$ cat src/rtl/uart_rx_fifo_pkg.sv
// Shared UART byte-path definitions: default depth, byte width, AXIS byte type.
// No logic; types and constants only.
// Used by both the receive buffer and the transmit path.
package uart_rx_fifo_pkg;

    localparam int DEPTH_DEF = 16;
    localparam int BYTE_W    = 8;
    localparam int CNT_W_DEF = 8;

    typedef logic [BYTE_W-1:0] axis_byte_t;

    // FWFT output stage: nothing presented / head byte presented
    typedef enum logic {
        EMPTY_OUT = 1'b0,
        VALID_OUT = 1'b1
    } out_state_t;

endpackage

$ cat src/rtl/uart_rx_fifo_if.sv
// AXI-Stream byte link (tvalid/tdata/tready) between UART blocks.
// Pure wiring; no latency.
// The master holds tdata while tvalid=1 and tready=0.
interface uart_rx_fifo_if;
    import uart_rx_fifo_pkg::*;

    logic       tvalid;
    axis_byte_t tdata;
    logic       tready;

    modport master (output tvalid, output tdata, input tready);
    modport slave  (input tvalid, input tdata, output tready);
endinterface

$ cat src/rtl/uart_fifo_ram.sv
// DEPTH x 8 simple dual-port storage, one write port, one read port.
// Read data appears one cycle after the address; read-during-write returns old data.
// No flow control; the caller owns pointer and occupancy bookkeeping.
module uart_fifo_ram
    import uart_rx_fifo_pkg::*;
#(
    parameter int DEPTH  = DEPTH_DEF,
    parameter int ADDR_W = $clog2(DEPTH)
) (
    input  logic              i_clk,
    input  logic              wr_en,
    input  logic [ADDR_W-1:0] wr_addr,
    input  axis_byte_t        wr_dat,
    input  logic [ADDR_W-1:0] rd_addr,
    output axis_byte_t        rd_dat
);

    axis_byte_t mem [DEPTH];

    // Write port: store byte at wr_addr
    always_ff @(posedge i_clk) begin
        if (wr_en) begin
            mem[wr_addr] <= wr_dat;
        end
    end

    // Read port: registered read every cycle
    always_ff @(posedge i_clk) begin
        rd_dat <= mem[rd_addr];
    end

endmodule

$ cat src/rtl/uart_rx_fifo.sv
// Receive byte FIFO behind the UART receiver, FWFT AXIS output, level and overflow reporting.
// Latency: write into empty FIFO appears on m_axis one cycle later; pops present next byte with no bubble.
// Input cannot be stalled: bytes arriving while full are dropped and counted; output honours tready.
module uart_rx_fifo
    import uart_rx_fifo_pkg::*;
#(
    parameter int DEPTH  = DEPTH_DEF,
    parameter int ADDR_W = $clog2(DEPTH),
    parameter int CNT_W  = CNT_W_DEF
) (
    input  logic              i_clk,
    input  logic              i_rst,
    uart_rx_fifo_if.slave     s_axis,
    uart_rx_fifo_if.master    m_axis,
    output logic [ADDR_W:0]   o_level,
    output logic              o_empty,
    output logic              o_full,
    output logic              o_overflow,
    output logic [CNT_W-1:0]  o_drop_count,
    input  logic              i_clr_overflow
);

    localparam int LVL_W = ADDR_W + 1;

    logic [ADDR_W-1:0] wr_ptr_q, rd_ptr_q, rd_ptr_d, rd_addr;
    logic [LVL_W-1:0]  level_q, level_d;
    logic              empty_q, full_q, ovf_q;
    logic [CNT_W-1:0]  cnt_q;
    out_state_t        state_q, state_d;
    axis_byte_t        dat_q, ram_rd_dat, head_dat, fwd_dat_q;
    logic              fwd_hit_q;
    logic              wr_en, pop, drop;
    logic              dat_ld, dat_from_wr;

    // The receiver cannot be stalled; overflow is counted instead
    assign s_axis.tready = 1'b1;

    // Full is judged on the registered state, so a same-cycle pop never rescues a byte
    assign pop      = (state_q == VALID_OUT) && m_axis.tready;
    assign wr_en    = s_axis.tvalid && !full_q && !i_rst;
    assign drop     = s_axis.tvalid && full_q;
    assign level_d  = level_q + LVL_W'(wr_en) - LVL_W'(pop);
    assign rd_ptr_d = rd_ptr_q + ADDR_W'(pop);

    // Prefetch the slot after the next head so a pop can load it without a bubble
    assign rd_addr  = rd_ptr_d + ADDR_W'(1);

    // If that slot was written in the same cycle it was read, the RAM returned old data
    assign head_dat = fwd_hit_q ? fwd_dat_q : ram_rd_dat;

    uart_fifo_ram #(.DEPTH(DEPTH), .ADDR_W(ADDR_W)) u_ram (
        .i_clk   (i_clk),
        .wr_en   (wr_en),
        .wr_addr (wr_ptr_q),
        .wr_dat  (s_axis.tdata),
        .rd_addr (rd_addr),
        .rd_dat  (ram_rd_dat)
    );

    // Capture write data that collides with the prefetch read
    always_ff @(posedge i_clk) begin
        if (i_rst) begin
            fwd_hit_q <= 1'b0;
            fwd_dat_q <= '0;
        end else begin
            fwd_hit_q <= wr_en && (wr_ptr_q == rd_addr);
            fwd_dat_q <= s_axis.tdata;
        end
    end

    // Pointers, occupancy and full/empty flags, all derived from the level
    always_ff @(posedge i_clk) begin
        if (i_rst) begin
            wr_ptr_q <= '0;
            rd_ptr_q <= '0;
            level_q  <= '0;
            empty_q  <= 1'b1;
            full_q   <= 1'b0;
        end else begin
            if (wr_en) begin
                wr_ptr_q <= wr_ptr_q + ADDR_W'(1);
            end
            rd_ptr_q <= rd_ptr_d;
            level_q  <= level_d;
            empty_q  <= (level_d == '0);
            full_q   <= (level_d == LVL_W'(DEPTH));
        end
    end

    // Output stage state register
    always_ff @(posedge i_clk) begin
        if (i_rst) begin
            state_q <= EMPTY_OUT;
        end else begin
            state_q <= state_d;
        end
    end

    // Output stage next state and head-register load selection
    always_comb begin
        state_d     = state_q;
        dat_ld      = 1'b0;
        dat_from_wr = 1'b0;
        unique case (state_q)
            EMPTY_OUT: begin
                if (wr_en) begin
                    state_d     = VALID_OUT;
                    dat_ld      = 1'b1;
                    dat_from_wr = 1'b1;
                end
            end
            VALID_OUT: begin
                if (pop) begin
                    if (level_q == LVL_W'(1)) begin
                        // Last stored byte leaves; only a same-cycle write keeps us valid
                        if (wr_en) begin
                            dat_ld      = 1'b1;
                            dat_from_wr = 1'b1;
                        end else begin
                            state_d = EMPTY_OUT;
                        end
                    end else begin
                        dat_ld = 1'b1;
                    end
                end
            end
        endcase
    end

    // Registered head byte; held while the consumer stalls
    always_ff @(posedge i_clk) begin
        if (i_rst) begin
            dat_q <= '0;
        end else if (dat_ld) begin
            dat_q <= dat_from_wr ? s_axis.tdata : head_dat;
        end
    end

    // Sticky overflow and saturating drop count; a drop beats a same-cycle clear
    always_ff @(posedge i_clk) begin
        if (i_rst) begin
            ovf_q <= 1'b0;
            cnt_q <= '0;
        end else if (drop) begin
            ovf_q <= 1'b1;
            if (i_clr_overflow) begin
                cnt_q <= CNT_W'(1);
            end else if (cnt_q != '1) begin
                cnt_q <= cnt_q + CNT_W'(1);
            end
        end else if (i_clr_overflow) begin
            ovf_q <= 1'b0;
            cnt_q <= '0;
        end
    end

    assign m_axis.tvalid = (state_q == VALID_OUT);
    assign m_axis.tdata  = dat_q;
    assign o_level       = level_q;
    assign o_empty       = empty_q;
    assign o_full        = full_q;
    assign o_overflow    = ovf_q;
    assign o_drop_count  = cnt_q;

endmodule

$ cat src/flat_wrapper.sv
// flat-port wrapper written by rule: the top's interface ports become plain ports
module uart_rx_fifo_flat import uart_rx_fifo_pkg::*;
#(
    parameter int DEPTH  = DEPTH_DEF,
    parameter int ADDR_W = $clog2(DEPTH),
    parameter int CNT_W  = CNT_W_DEF
)
  (i_clk, i_rst, o_level, o_empty, o_full, o_overflow, o_drop_count, i_clr_overflow, s_axis_tvalid, s_axis_tdata, s_axis_tready, m_axis_tvalid, m_axis_tdata, m_axis_tready);
  uart_rx_fifo_if s_axis_i ();
  uart_rx_fifo_if m_axis_i ();
  input  logic i_clk;
  input  logic i_rst;
  output logic [ADDR_W:0] o_level;
  output logic o_empty;
  output logic o_full;
  output logic o_overflow;
  output logic [CNT_W-1:0] o_drop_count;
  input  logic i_clr_overflow;
  input wire logic [$bits(s_axis_i.tvalid)-1:0] s_axis_tvalid;
  input wire logic [$bits(s_axis_i.tdata)-1:0] s_axis_tdata;
  output wire logic [$bits(s_axis_i.tready)-1:0] s_axis_tready;
  output wire logic [$bits(m_axis_i.tvalid)-1:0] m_axis_tvalid;
  output wire logic [$bits(m_axis_i.tdata)-1:0] m_axis_tdata;
  input wire logic [$bits(m_axis_i.tready)-1:0] m_axis_tready;
  assign s_axis_i.tvalid = s_axis_tvalid;
  assign s_axis_i.tdata = s_axis_tdata;
  assign s_axis_tready = s_axis_i.tready;
  assign m_axis_tvalid = m_axis_i.tvalid;
  assign m_axis_tdata = m_axis_i.tdata;
  assign m_axis_i.tready = m_axis_tready;
  uart_rx_fifo #(.DEPTH(DEPTH), .ADDR_W(ADDR_W), .CNT_W(CNT_W)) u_core (.i_clk(i_clk), .i_rst(i_rst), .s_axis(s_axis_i), .m_axis(m_axis_i), .o_level(o_level), .o_empty(o_empty), .o_full(o_full), .o_overflow(o_overflow), .o_drop_count(o_drop_count), .i_clr_overflow(i_clr_overflow));
endmodule
$ cat config.mk
export PLATFORM = asap7
export DESIGN_NAME = uart_rx_fifo_flat
export DESIGN_NICKNAME = d
export VERILOG_FILES = /design/src/rtl/uart_rx_fifo_pkg.sv /design/src/rtl/uart_rx_fifo_if.sv /design/src/rtl/uart_fifo_ram.sv /design/src/rtl/uart_rx_fifo.sv /design/src/flat_wrapper.sv
export SDC_FILE = /design/constraint.sdc
export NUM_CORES = 1
export LEC_CHECK = 0
export BUFFER_PORTS_ARGS = -buffer_cell BUFx4_ASAP7_75t_R
export CAP_MARGIN = 10
export CORE_UTILIZATION = 55
export CORNER = BC
export DETAILED_ROUTE_END_ITERATION = 8
export PLACE_DENSITY = 0.7
export SLEW_MARGIN = 20
export SYNTH_ARGS = -nofsm -noshare
export SYNTH_HDL_FRONTEND = slang
export SYNTH_SLANG_ARGS = --single-unit
$ cat constraint.sdc
# times in ps, capacitances in fF
create_clock -name i_clk -period 640 [get_ports i_clk]
set_input_delay 64 -clock i_clk [delete_from_list [all_inputs] [get_ports i_clk]]
set_output_delay 64 -clock i_clk [all_outputs]
set_load 1 [all_outputs]
==> results of run 1 <==
worst min path at each step:
stage	start	to	slack [ps]	cells past startpoint
2_1_floorplan	u_core.o_drop_count[7]$_SDFFE_PP0P_	u_core.o_drop_count[6]$_SDFFE_PP0P_	37	1
6_report	i_rst	u_core.m_axis.tdata[7]$_SDFFE_PP0P_	20	2
3_5_place_dp	u_core.o_drop_count[7]$_SDFFE_PP0P_	u_core.o_drop_count[6]$_SDFFE_PP0P_	39	1
5_1_grt	i_rst	u_core.m_axis.tdata[7]$_SDFFE_PP0P_	18	2
4_1_cts	i_rst	u_core.m_axis.tdata[7]$_SDFFE_PP0P_	19	2
3_3_place_gp	u_core.o_drop_count[7]$_SDFFE_PP0P_	u_core.o_drop_count[6]$_SDFFE_PP0P_	39	1
metrics by stage:
stage / area [um2] / setup slack (ps) / instances / power (W)
floorplan: 138 / 370 / 1061 / 0.000848
global placement: 137 / 302 / 1123 / 0.000887
detailed placement: 137 / 298 / 1123 / 0.000889
CTS: 144 / 301 / 1155 / 0.00128
global route: 144 / 284 / 1155 / 0.00131
finish: 144 / 294 / 1155 / 0.00128
power by group through the flow:
stage	logic, W	registers, W	clock network, W
floorplan	0.000286	0.000562	0
global placement	0.000316	0.000571	0
detailed placement	0.000318	0.000571	0
CTS	0.000319	0.000557	0.000400
global route	0.000333	0.000560	0.000413
finish	0.000319	0.000557	0.000399
final cells by class:
| type | instances | area, um2 | area share |
|---|---|---|---|
| multi-input combinational | 726 | 74.6 | 0.520 |
| tap | 116 | 3.38 | 0.0236 |
| clock buffer | 21 | 4.48 | 0.0312 |
| tie | 1 | 0.0437 | 0.000305 |
| clock inverter | 11 | 2.11 | 0.0147 |
| sequential | 178 | 51.9 | 0.362 |
| inverter | 59 | 2.68 | 0.0187 |
| timing repair buffer | 43 | 4.30 | 0.0300 |
synthesized netlist by cell type (all sizes together), types with 15 or more instances:
library cell	n	area [um2]
OA211	35	4.08
AND3	46	4.17
AND2	60	5.37
DFFHQN	178	51.9
NAND2	66	5.83
AO21	151	13.2
BUF	97	8.53
OR4	19	1.94
OA21	75	7.65
OAI21	19	2.22
NOR2	97	8.49
OR3	34	2.99
INV	59	2.68
XNOR2	15	2.41
registers in the layout (all words and copies together) (netlist names):
register and count:
u_core.fwd_dat_q 8, u_core.fwd_hit_q 1, u_core.m_axis.tdata 8, u_core.m_axis.tvalid 1, u_core.o_drop_count 8, u_core.o_empty 1
u_core.o_full 1, u_core.o_level 5, u_core.o_overflow 1, u_core.rd_ptr_q 4, u_core.u_ram.mem 128, u_core.u_ram.rd_dat 8
u_core.wr_ptr_q 4
cell families after synthesis:
group	after synthesis	share of synthesized area
flip-flops	178	0.377
adder cells (fa/ha/maj)	1	0.00148
other	1	0.000317
XOR/XNOR	16	0.0186
buffers and inverters	156	0.0814
AND/OR/NAND/NOR	356	0.235
AO/OA/AOI/OAI	353	0.287
layer usage:
layer / track usage / vias to the layer above / share of wire
M1: - / 3624 / -
M2: 0.280 / 5243 / 0.42
M5: 0.0195 / 0 / 0.016
M4: 0.0263 / 42 / 0.097
M3: 0.209 / 529 / 0.46
M6: 0 / 0 / 0
M7: 0 / - / 0
==> key figures, run 1 <==
Route
  • Drt total wl: a little under 3 mm
  • Final ANT Viol Nets: 0
  • DR WL M4: between 200 and 300 um
  • M3 wire length: between 1 and 1.5 mm
  • Via density per instance: 8.17
  • DRC: 0
  • Wire per inst: between 2 and 3 um
  • Vias: between 9000 and 10000
  • Pre-antenna DRT Iters: 4
  • WL M2: roughly 1.2 mm
  • Initial DRC Count: 229

Floorplanning
  • I/O pins: 39
  • Die Y: between 15 and 20 um
  • Initial Util: 0.558
  • Row count: 58
  • Die ar.: approximately 320 um2
  • Die width: 17.8 um
  • Core Region: 247 um2

Setup path
  • CP required: between 600 and 700 ps
  • Most used cell, CP: XNOR2x2
  • CP cell instances: BUFx3, INVx3, AND2x4, XNOR2x2, AND2x2, FAx1, XNOR2x2, XNOR2x2, AND3x1, AND3x1
  • Bufs and invs on worst path: 2
  • Worst Setup SP: u_core.m_axis.tvalid$_SDFF_PP0_
  • Critical path depth: 10
  • Reg2Reg Depth: 10
  • R2r startpoint: u_core.m_axis.tvalid$_SDFF_PP0_
  • CP arrival: between 400 and 500 ps
  • R2R setup slack: just under 300 ps
  • Crit end category: register
  • Setup CP Type: reg -> reg
  • R2R Path End: u_core.o_full$_SDFF_PP0_
  • Top Family by Delay on Critical Path: simple AND/OR/NAND/NOR gates
  • CP Capture Point: u_core.o_full$_SDFF_PP0_
  • Critical path launch point type: register
  • Critical Path Max Stage Delay: between 40 and 50 ps
  • Max Fanout on Critical Path: 35
  • Slowest-stage cell, CP: INVx3

Placed design
  • Port bufs: 37
  • DPL Wire Length: approximately 1.9 mm
  • Gpl congestion: approximately 0.6

GRT
  • Vias in the first global route: between 8000 and 9000
  • First-pass GRT wire length: roughly 4.5 mm
  • Largest net degree at the start of global routing: 58
  • Grt ovf: 0
  • All-Layer GR Usage: 0.109

Run status
  • Status: complete, no violations

Timing
  • Setup TNS: 0 ps
  • Fmax: approximately 2900 MHz
  • Slew HR: 0.435
  • Final min period: 346 ps
  • Final hold vios: 0
  • Skew final: approximately 6 ps
  • Worst Tran Pin Value: between 150 and 200 ps
  • Final Slew Violations: 0
  • Hold slack final: approximately 20 ps
  • RSZ-0062 raised after global routing: false
  • Final Cycle Share: 0.541
  • Setup Viol. Count Final: 0

Clock tree
  • Clk Latency, worst-skew pair: ~66 ps
  • Post-CTS setup buffers: 0
  • # hold bufs at CTS: 0
  • Root Buffer Master: BUFx4
  • CTS tree: built
  • Clk slew on worst S/H paths: 14 ps
  • CTS resizes: 0
  • H-tree levels: 4
  • Clock buffer depth: 2
  • TritonCTS Buffers: 17
  • CTS Sinks: 178

Layout
  • Antenna cells: 0
  • Final core occ: 0.581
  • Area growth, synth to finish: 4.17%
  • Most common cell after layout, fill and taps aside: DFFHQNx1
  • Share of layout cells above drive strength 1: 0.313
  • Nets: ~1000
  • Fillers: between 1000 and 1500
  • Most frequent cells in the layout: 178 x DFFHQNx1, 149 x AO21x1, 97 x NOR2x1

Power
  • Switching pwr: between 0.0003 and 0.0004 W
  • Power Density: 8890 nW/um2
  • Logic pwr share: 0.250
  • Leakage: between 90 and 100 nW
  • Peak supply drop: 0.00342 V
  • Clock power frac: 0.312
  • Switching Share: 0.288
  • Reg power frac: 0.437
  • Int Power: 0.000908 W

Logic synthesis
  • Mapped Nets: between 1000 and 1500
  • Asr flop ratio synth: 0
  • Synthesized instance count: roughly 1100
  • Register area share after synthesis: 0.377
  • Register bit count reported by yosys: ~180
  • Synth cell types: 49
  • Syn avg cell area: roughly 0.13 um2
  • Post-Synthesis Cell Area: 138 um2
  • Synthesis Warnings: 1
  • Ys flop type: DFFHQNx1

Flow run
  • Max Cap Violations: 0

Min path
  • HP Class: in -> reg
Power figures use the tool's default switching activity.
==> run 2, diff against run 1 <==
- PLACE_DENSITY: 0.7 -> 0.73
- clock period: 640 -> 290 ps (I/O delays scaled with it)
==> run 2 against run 1 <==
  * Final cell count is 2.9% higher
  * Worst setup slack got worse by 250 ps
  * Critical path type unchanged
  * Global-route usage increased by 0.050 points
  * Clock skew is 0.98 ps lower
  * Clock power is 120% higher
  * Clock-buffer cell count is 1 lower
  * Largest power group unchanged
  * Combinational power grew 130%
  * Sequential share of layout area shrank 0.67 points
  * Via count grew 2.0%
  * First-iteration DRC count up 17%
  * Sequential power increased by 120%
  * Critical endpoint is now u_core.u_ram.rd_dat[6]$_DFF_P_
==> key figures, run 2 (synthesis results as in run 1) <==
Power
  • Switching Share: 0.289
  • Logic pwr share: 0.257
  • Peak supply drop: ~0.0075 V
  • Leakage: about 94 nW
  • Power Density: about 19000 nW/um2
  • Clock power frac: 0.307
  • Int Power: 0.00200 W
  • Switching pwr: 0.000812 W
  • Total power draw: approximately 0.0028 W
  • Reg power frac: 0.436

Timing
  • Final Slew Violations: 0
  • Final Cycle Share: 0.862
  • Worst Tran Pin Value: roughly 130 ps
  • Slew HR: 0.592
  • Skew final: 4.95 ps
  • Final min period: 250 ps
  • Final hold vios: 0
  • Fmax: ~4000 MHz
  • Setup Viol. Count Final: 0
  • Setup TNS: 0 ps
  • RSZ-0062 raised after global routing: false

Setup path
  • Critical path launch point type: register
  • CP arrival: around 300 ps
  • Critical path depth: 7
  • R2R setup slack: ~40 ps
  • Max Fanout on Critical Path: between 50 and 60
  • Top Family by Delay on Critical Path: compound AO/OA/AOI/OAI gates
  • Critical Path Max Stage Delay: around 41 ps
  • R2r startpoint: u_core.rd_ptr_q[1]$_SDFF_PP0_
  • R2R Path End: u_core.u_ram.rd_dat[6]$_DFF_P_
  • CP required: between 300 and 400 ps
  • Reg2Reg Depth: 7
  • Bufs and invs on worst path: 1
  • Slowest-stage cell, CP: DFFHQNx1
  • Setup CP Type: reg -> reg
  • Crit end category: register
  • CP cell instances: BUFx6f, OR2x2, OR3x2, AO21x1, OA211x2, AO221x1, OAI21x1

GRT
  • Vias in the first global route: 8423
  • First-pass GRT wire length: ~4.5 mm
  • Grt ovf: 0
  • All-Layer GR Usage: 0.110
  • Largest net degree at the start of global routing: 58

Floorplanning
  • Die width: approximately 18 um
  • Initial Util: 0.558
  • Die ar.: roughly 320 um2
  • Die Y: 17.8 um
  • Core Region: ~250 um2
  • I/O pins: 39
  • Row count: between 50 and 60

Route
  • Vias: approximately 9600
  • Initial DRC Count: 268
  • Via density per instance: roughly 8.1
  • WL M2: 1.17 mm
  • Pre-antenna DRT Iters: 4
  • Drt total wl: 2.91 mm
  • DR WL M4: ~300 um
  • M3 wire length: 1.38 mm
  • DRC: 0
  • Final ANT Viol Nets: 0
  • Wire per inst: approximately 2.4 um

Clock tree
  • Root Buffer Master: BUFx4
  • H-tree levels: 4
  • CTS tree: built
  • CTS Sinks: about 180
  • # hold bufs at CTS: 13
  • Clk slew on worst S/H paths: roughly 14 ps
  • Clk Latency, worst-skew pair: around 65 ps
  • Clock buffer depth: 2
  • TritonCTS Buffers: 17
  • CTS resizes: 0
  • Post-CTS setup buffers: 0

Min path
  • Hold Path End: u_core.o_overflow$_SDFFE_PP0P_
  • HP Class: in -> reg
  • Hold_sp: i_clr_overflow
  • Cells on Worst Hold Path: 4

Placed design
  • Placed Cells incl. Taps: approximately 1100
  • DPL Wire Length: between 1.5 and 2 mm
  • Placed inst area: 139 um2
  • Gpl congestion: 0.591
  • Port bufs: 37

Layout
  • Max reg flops: about 130
  • Fillers: around 1200
  • Share of layout cells above drive strength 1: 0.334
  • Antenna cells: 0
  • Most common cell after layout, fill and taps aside: DFFHQNx1
  • Most frequent cells in the layout: 178 x DFFHQNx1, 149 x AO21x1, 97 x NOR2x1
  • Largest Register: u_core.u_ram.mem
  • Final std cells w/o fill: ~1200
  • Nets: 1073
  • Area growth, synth to finish: 6.13%
  • Post-route cell area: between 100 and 150 um2

Flow run
  • Max Cap Violations: 0

Run status
  • Status: complete, no violations
run 2: layer usage:
layer | vias up | GRT usage | share of wire
M7 | - | 0 | 0
M6 | 0 | 0 | 0
M5 | 0 | 0.0230 | 0.020
M4 | 47 | 0.0261 | 0.10
M3 | 587 | 0.216 | 0.47
M2 | 5305 | 0.271 | 0.40
M1 | 3690 | - | -
run 2: power by group through the flow:
stage	clock network, W	registers (W)	logic (W)
after CTS	0.000865	0.00123	0.000720
after global placement	0	0.00126	0.000709
final	0.000862	0.00123	0.000723
after detailed placement	0	0.00126	0.000714
after global routing	0.000894	0.00123	0.000751
after floorplan	0	0.00124	0.000632
run 2: final cells by class:
type	count	area [um2]	area share
multi-input cells	726	74.6	0.510
clock inverters	12	2.16	0.0148
well taps	116	3.38	0.0231
tie cells	1	0.0437	0.000299
inverters	59	2.68	0.0183
flip-flops and latches	178	51.9	0.355
clock buffers	20	4.32	0.0295
repair buffers	76	7.12	0.0487
run 2: stage by stage:
step | hold WS [ps] | utilization | worst slack (ps)
after floorplan | 33.0 | - | 32.4
after global placement | 38.1 | 0.562 | 38.9
after detailed placement | 38.6 | 0.562 | 36.3
after CTS | 2.37 | 0.592 | 43.2
after global routing | 1.44 | 0.592 | 33.5
final | 3.71 | 0.592 | 40.0
run 2: worst max path at each step:
stage | startpoint | endpoint | slack (ps)
after global placement | m_axis_tready | u_core.u_ram.rd_dat[7]$_DFF_P_ | 39
after floorplan | u_core.m_axis.tvalid$_SDFF_PP0_ | u_core.o_full$_SDFF_PP0_ | 32
after global routing | u_core.m_axis.tvalid$_SDFF_PP0_ | u_core.o_full$_SDFF_PP0_ | 33
after detailed placement | m_axis_tready | u_core.u_ram.rd_dat[7]$_DFF_P_ | 36
final | u_core.rd_ptr_q[1]$_SDFF_PP0_ | u_core.u_ram.rd_dat[6]$_DFF_P_ | 40
after CTS | u_core.m_axis.tvalid$_SDFF_PP0_ | u_core.o_full$_SDFF_PP0_ | 43
run 2: worst register-to-register path, delay by kind of cell (launching register included):
kind            cells  stage delay, ps
compound gates      4              81
flops               1              41
buf+inv             1              34
simple gates        2              79
==> run 3, diff against run 2 <==
- PLACE_DENSITY: 0.73 -> 0.7
- clock period: 290 -> 320 ps (I/O delays scaled with it)
==> run 3 against run 2 <==
  * Design area shrank 0.64%
  * Wire length up 0.55%
  * Clock skew grew 0.78 ps
  * Largest power group unchanged
  * Maximum frequency shrank 7.0%
  * Largest cell class unchanged
  * Non-clock buffer count is 10 lower
  * Flip-flop and latch count is the same
==> key figures, run 3 (synthesis results as in run 1) <==
Floorplanning
  • Die ar.: between 300 and 400 um2
  • I/O pins: 39
  • Die width: 17.8 um
  • Row count: 58
  • Initial Util: 0.558
  • Die Y: 17.8 um
  • Core Region: 247 um2

Setup path
  • Setup CP Type: reg -> reg
  • Crit end category: register
  • R2R setup slack: approximately 51 ps
  • CP cell instances: INVx3, AND2x4, XNOR2x2, AND2x2, FAx1, XNOR2x2, XNOR2x2, AND3x1, AND3x1
  • Critical Path Max Stage Delay: 44 ps
  • Critical path launch point type: register
  • Slowest-stage cell, CP: DFFHQNx1
  • Bufs and invs on worst path: 1
  • Max Fanout on Critical Path: 19
  • CP required: around 380 ps
  • Top Family by Delay on Critical Path: simple AND/OR/NAND/NOR gates
  • CP arrival: between 300 and 400 ps
  • Most used cell, CP: XNOR2x2

Route
  • Final ANT Viol Nets: 0
  • M3 wire length: ~1.4 mm
  • WL M2: 1.20 mm
  • DRC: 0
  • Via density per instance: 8.12
  • DR WL M4: approximately 320 um
  • Wire per inst: around 2.5 um
  • Pre-antenna DRT Iters: 4
  • Initial DRC Count: about 260
  • Vias: around 9600
  • Drt total wl: between 2 and 3 mm

Layout
  • Nets: 1063
  • Antenna cells: 0
  • Largest Register: u_core.u_ram.mem
  • Final std cells w/o fill: 1178
  • Most frequent cells in the layout: 178 x DFFHQNx1, 149 x AO21x1, 97 x NOR2x1
  • Final core occ: 0.588
  • Area growth, synth to finish: 5.45%
  • Max reg flops: 128
  • Fillers: between 1000 and 1500
  • Most common cell after layout, fill and taps aside: DFFHQNx1
  • Share of layout cells above drive strength 1: 0.328

Placed design
  • Port bufs: 37
  • DPL Wire Length: 1.95 mm
  • Placed Cells incl. Taps: ~1100
  • Gpl congestion: between 0.6 and 0.7
  • DP Worst Slack: about 42 ps

Power
  • Total power draw: between 0.002 and 0.003 W
  • Peak supply drop: 0.00607 V
  • Leakage: between 90 and 100 nW
  • Power Density: ~18000 nW/um2

Clock tree
  • Clk slew on worst S/H paths: around 14 ps
  • CTS resizes: 0
  • CTS Sinks: about 180
  • Root Buffer Master: BUFx4
  • CTS tree: built
  • TritonCTS Buffers: 17
  • Post-CTS setup buffers: 0
  • Clk Latency, worst-skew pair: about 66 ps
  • # hold bufs at CTS: 7
  • Clock buffer depth: 2
  • H-tree levels: 4

GRT
  • All-Layer GR Usage: 0.110
  • Largest net degree at the start of global routing: 38
  • Grt ovf: 0
  • First-pass GRT wire length: around 4.5 mm
  • Vias in the first global route: ~8100

Timing
  • Worst Tran Pin Value: ~130 ps
  • RSZ-0062 raised after global routing: false
  • Setup TNS: 0 ps
  • Final min period: around 270 ps
  • Setup Viol. Count Final: 0
  • Final hold vios: 0
  • Final Slew Violations: 0
  • Final Cycle Share: 0.840
  • Fmax: ~3700 MHz
  • Slew HR: 0.602
  • Skew final: ~5.7 ps
  • Final Worst Setup Slack: between 50 and 60 ps

Run status
  • Status: complete, no violations

Flow run
  • Max Cap Violations: 0

Min path
  • HP Class: in -> reg
-- run 3: metrics by stage --
step	hold WS (ps)	cell area, um2
finish	2.39	145
global route	0.756	145
CTS	0.129	145
detailed placement	39.2	138
global placement	39.2	138
floorplan	36.0	138
-- run 3: layout make-up --
cell class / instances / area, um2 / area share
Inverter: 59 / 2.68 / 0.0185
Multi-Input combinational cell: 726 / 74.6 / 0.514
Timing Repair Buffer: 66 / 6.27 / 0.0431
Sequential cell: 178 / 51.9 / 0.357
Clock buffer: 20 / 4.48 / 0.0308
Tie cell: 1 / 0.0437 / 0.000301
Clock inverter: 12 / 1.91 / 0.0131
Tap cell: 116 / 3.38 / 0.0233
-- run 3: worst paths after layout --
path	from	to	cells past startpoint
worst max-delay path	u_core.m_axis.tvalid$_SDFF_PP0_	u_core.o_full$_SDFF_PP0_	9
worst min-delay path	s_axis_tdata[2]	u_core.fwd_dat_q[2]$_SDFF_PP0_	2
worst max register to register	u_core.m_axis.tvalid$_SDFF_PP0_	u_core.o_full$_SDFF_PP0_	9
worst min register to register	u_core.o_drop_count[7]$_SDFFE_PP0P_	u_core.o_drop_count[6]$_SDFFE_PP0P_	1
-- run 3: report_power, final --
| part | total [W] | internal [W] | switching (W) |
|---|---|---|---|
| registers | 0.00112 | 0.00102 | 0.0000965 |
| logic | 0.000643 | 0.000372 | 0.000271 |
| clock network | 0.000820 | 0.000436 | 0.000384 |
| total | 0.00258 | 0.00183 | 0.000752 |
-- run 3: worst reg2reg max path: cells and delay by family, from the launching register on --
family,cells,stage delay (ps)
fa+ha+maj,1,27
xor+xnor,3,87
flops,1,44
buf+inv,1,17
simple gates,4,85
-- run 3: metal layers --
layer  part of all wire  track usage  up-vias
M7                    0            0        -
M6                    0            0        0
M5                0.017       0.0207        0
M4                 0.11       0.0275       37
M3                 0.46        0.207      620
M2                 0.41        0.283     5234
M1                    -            -     3670
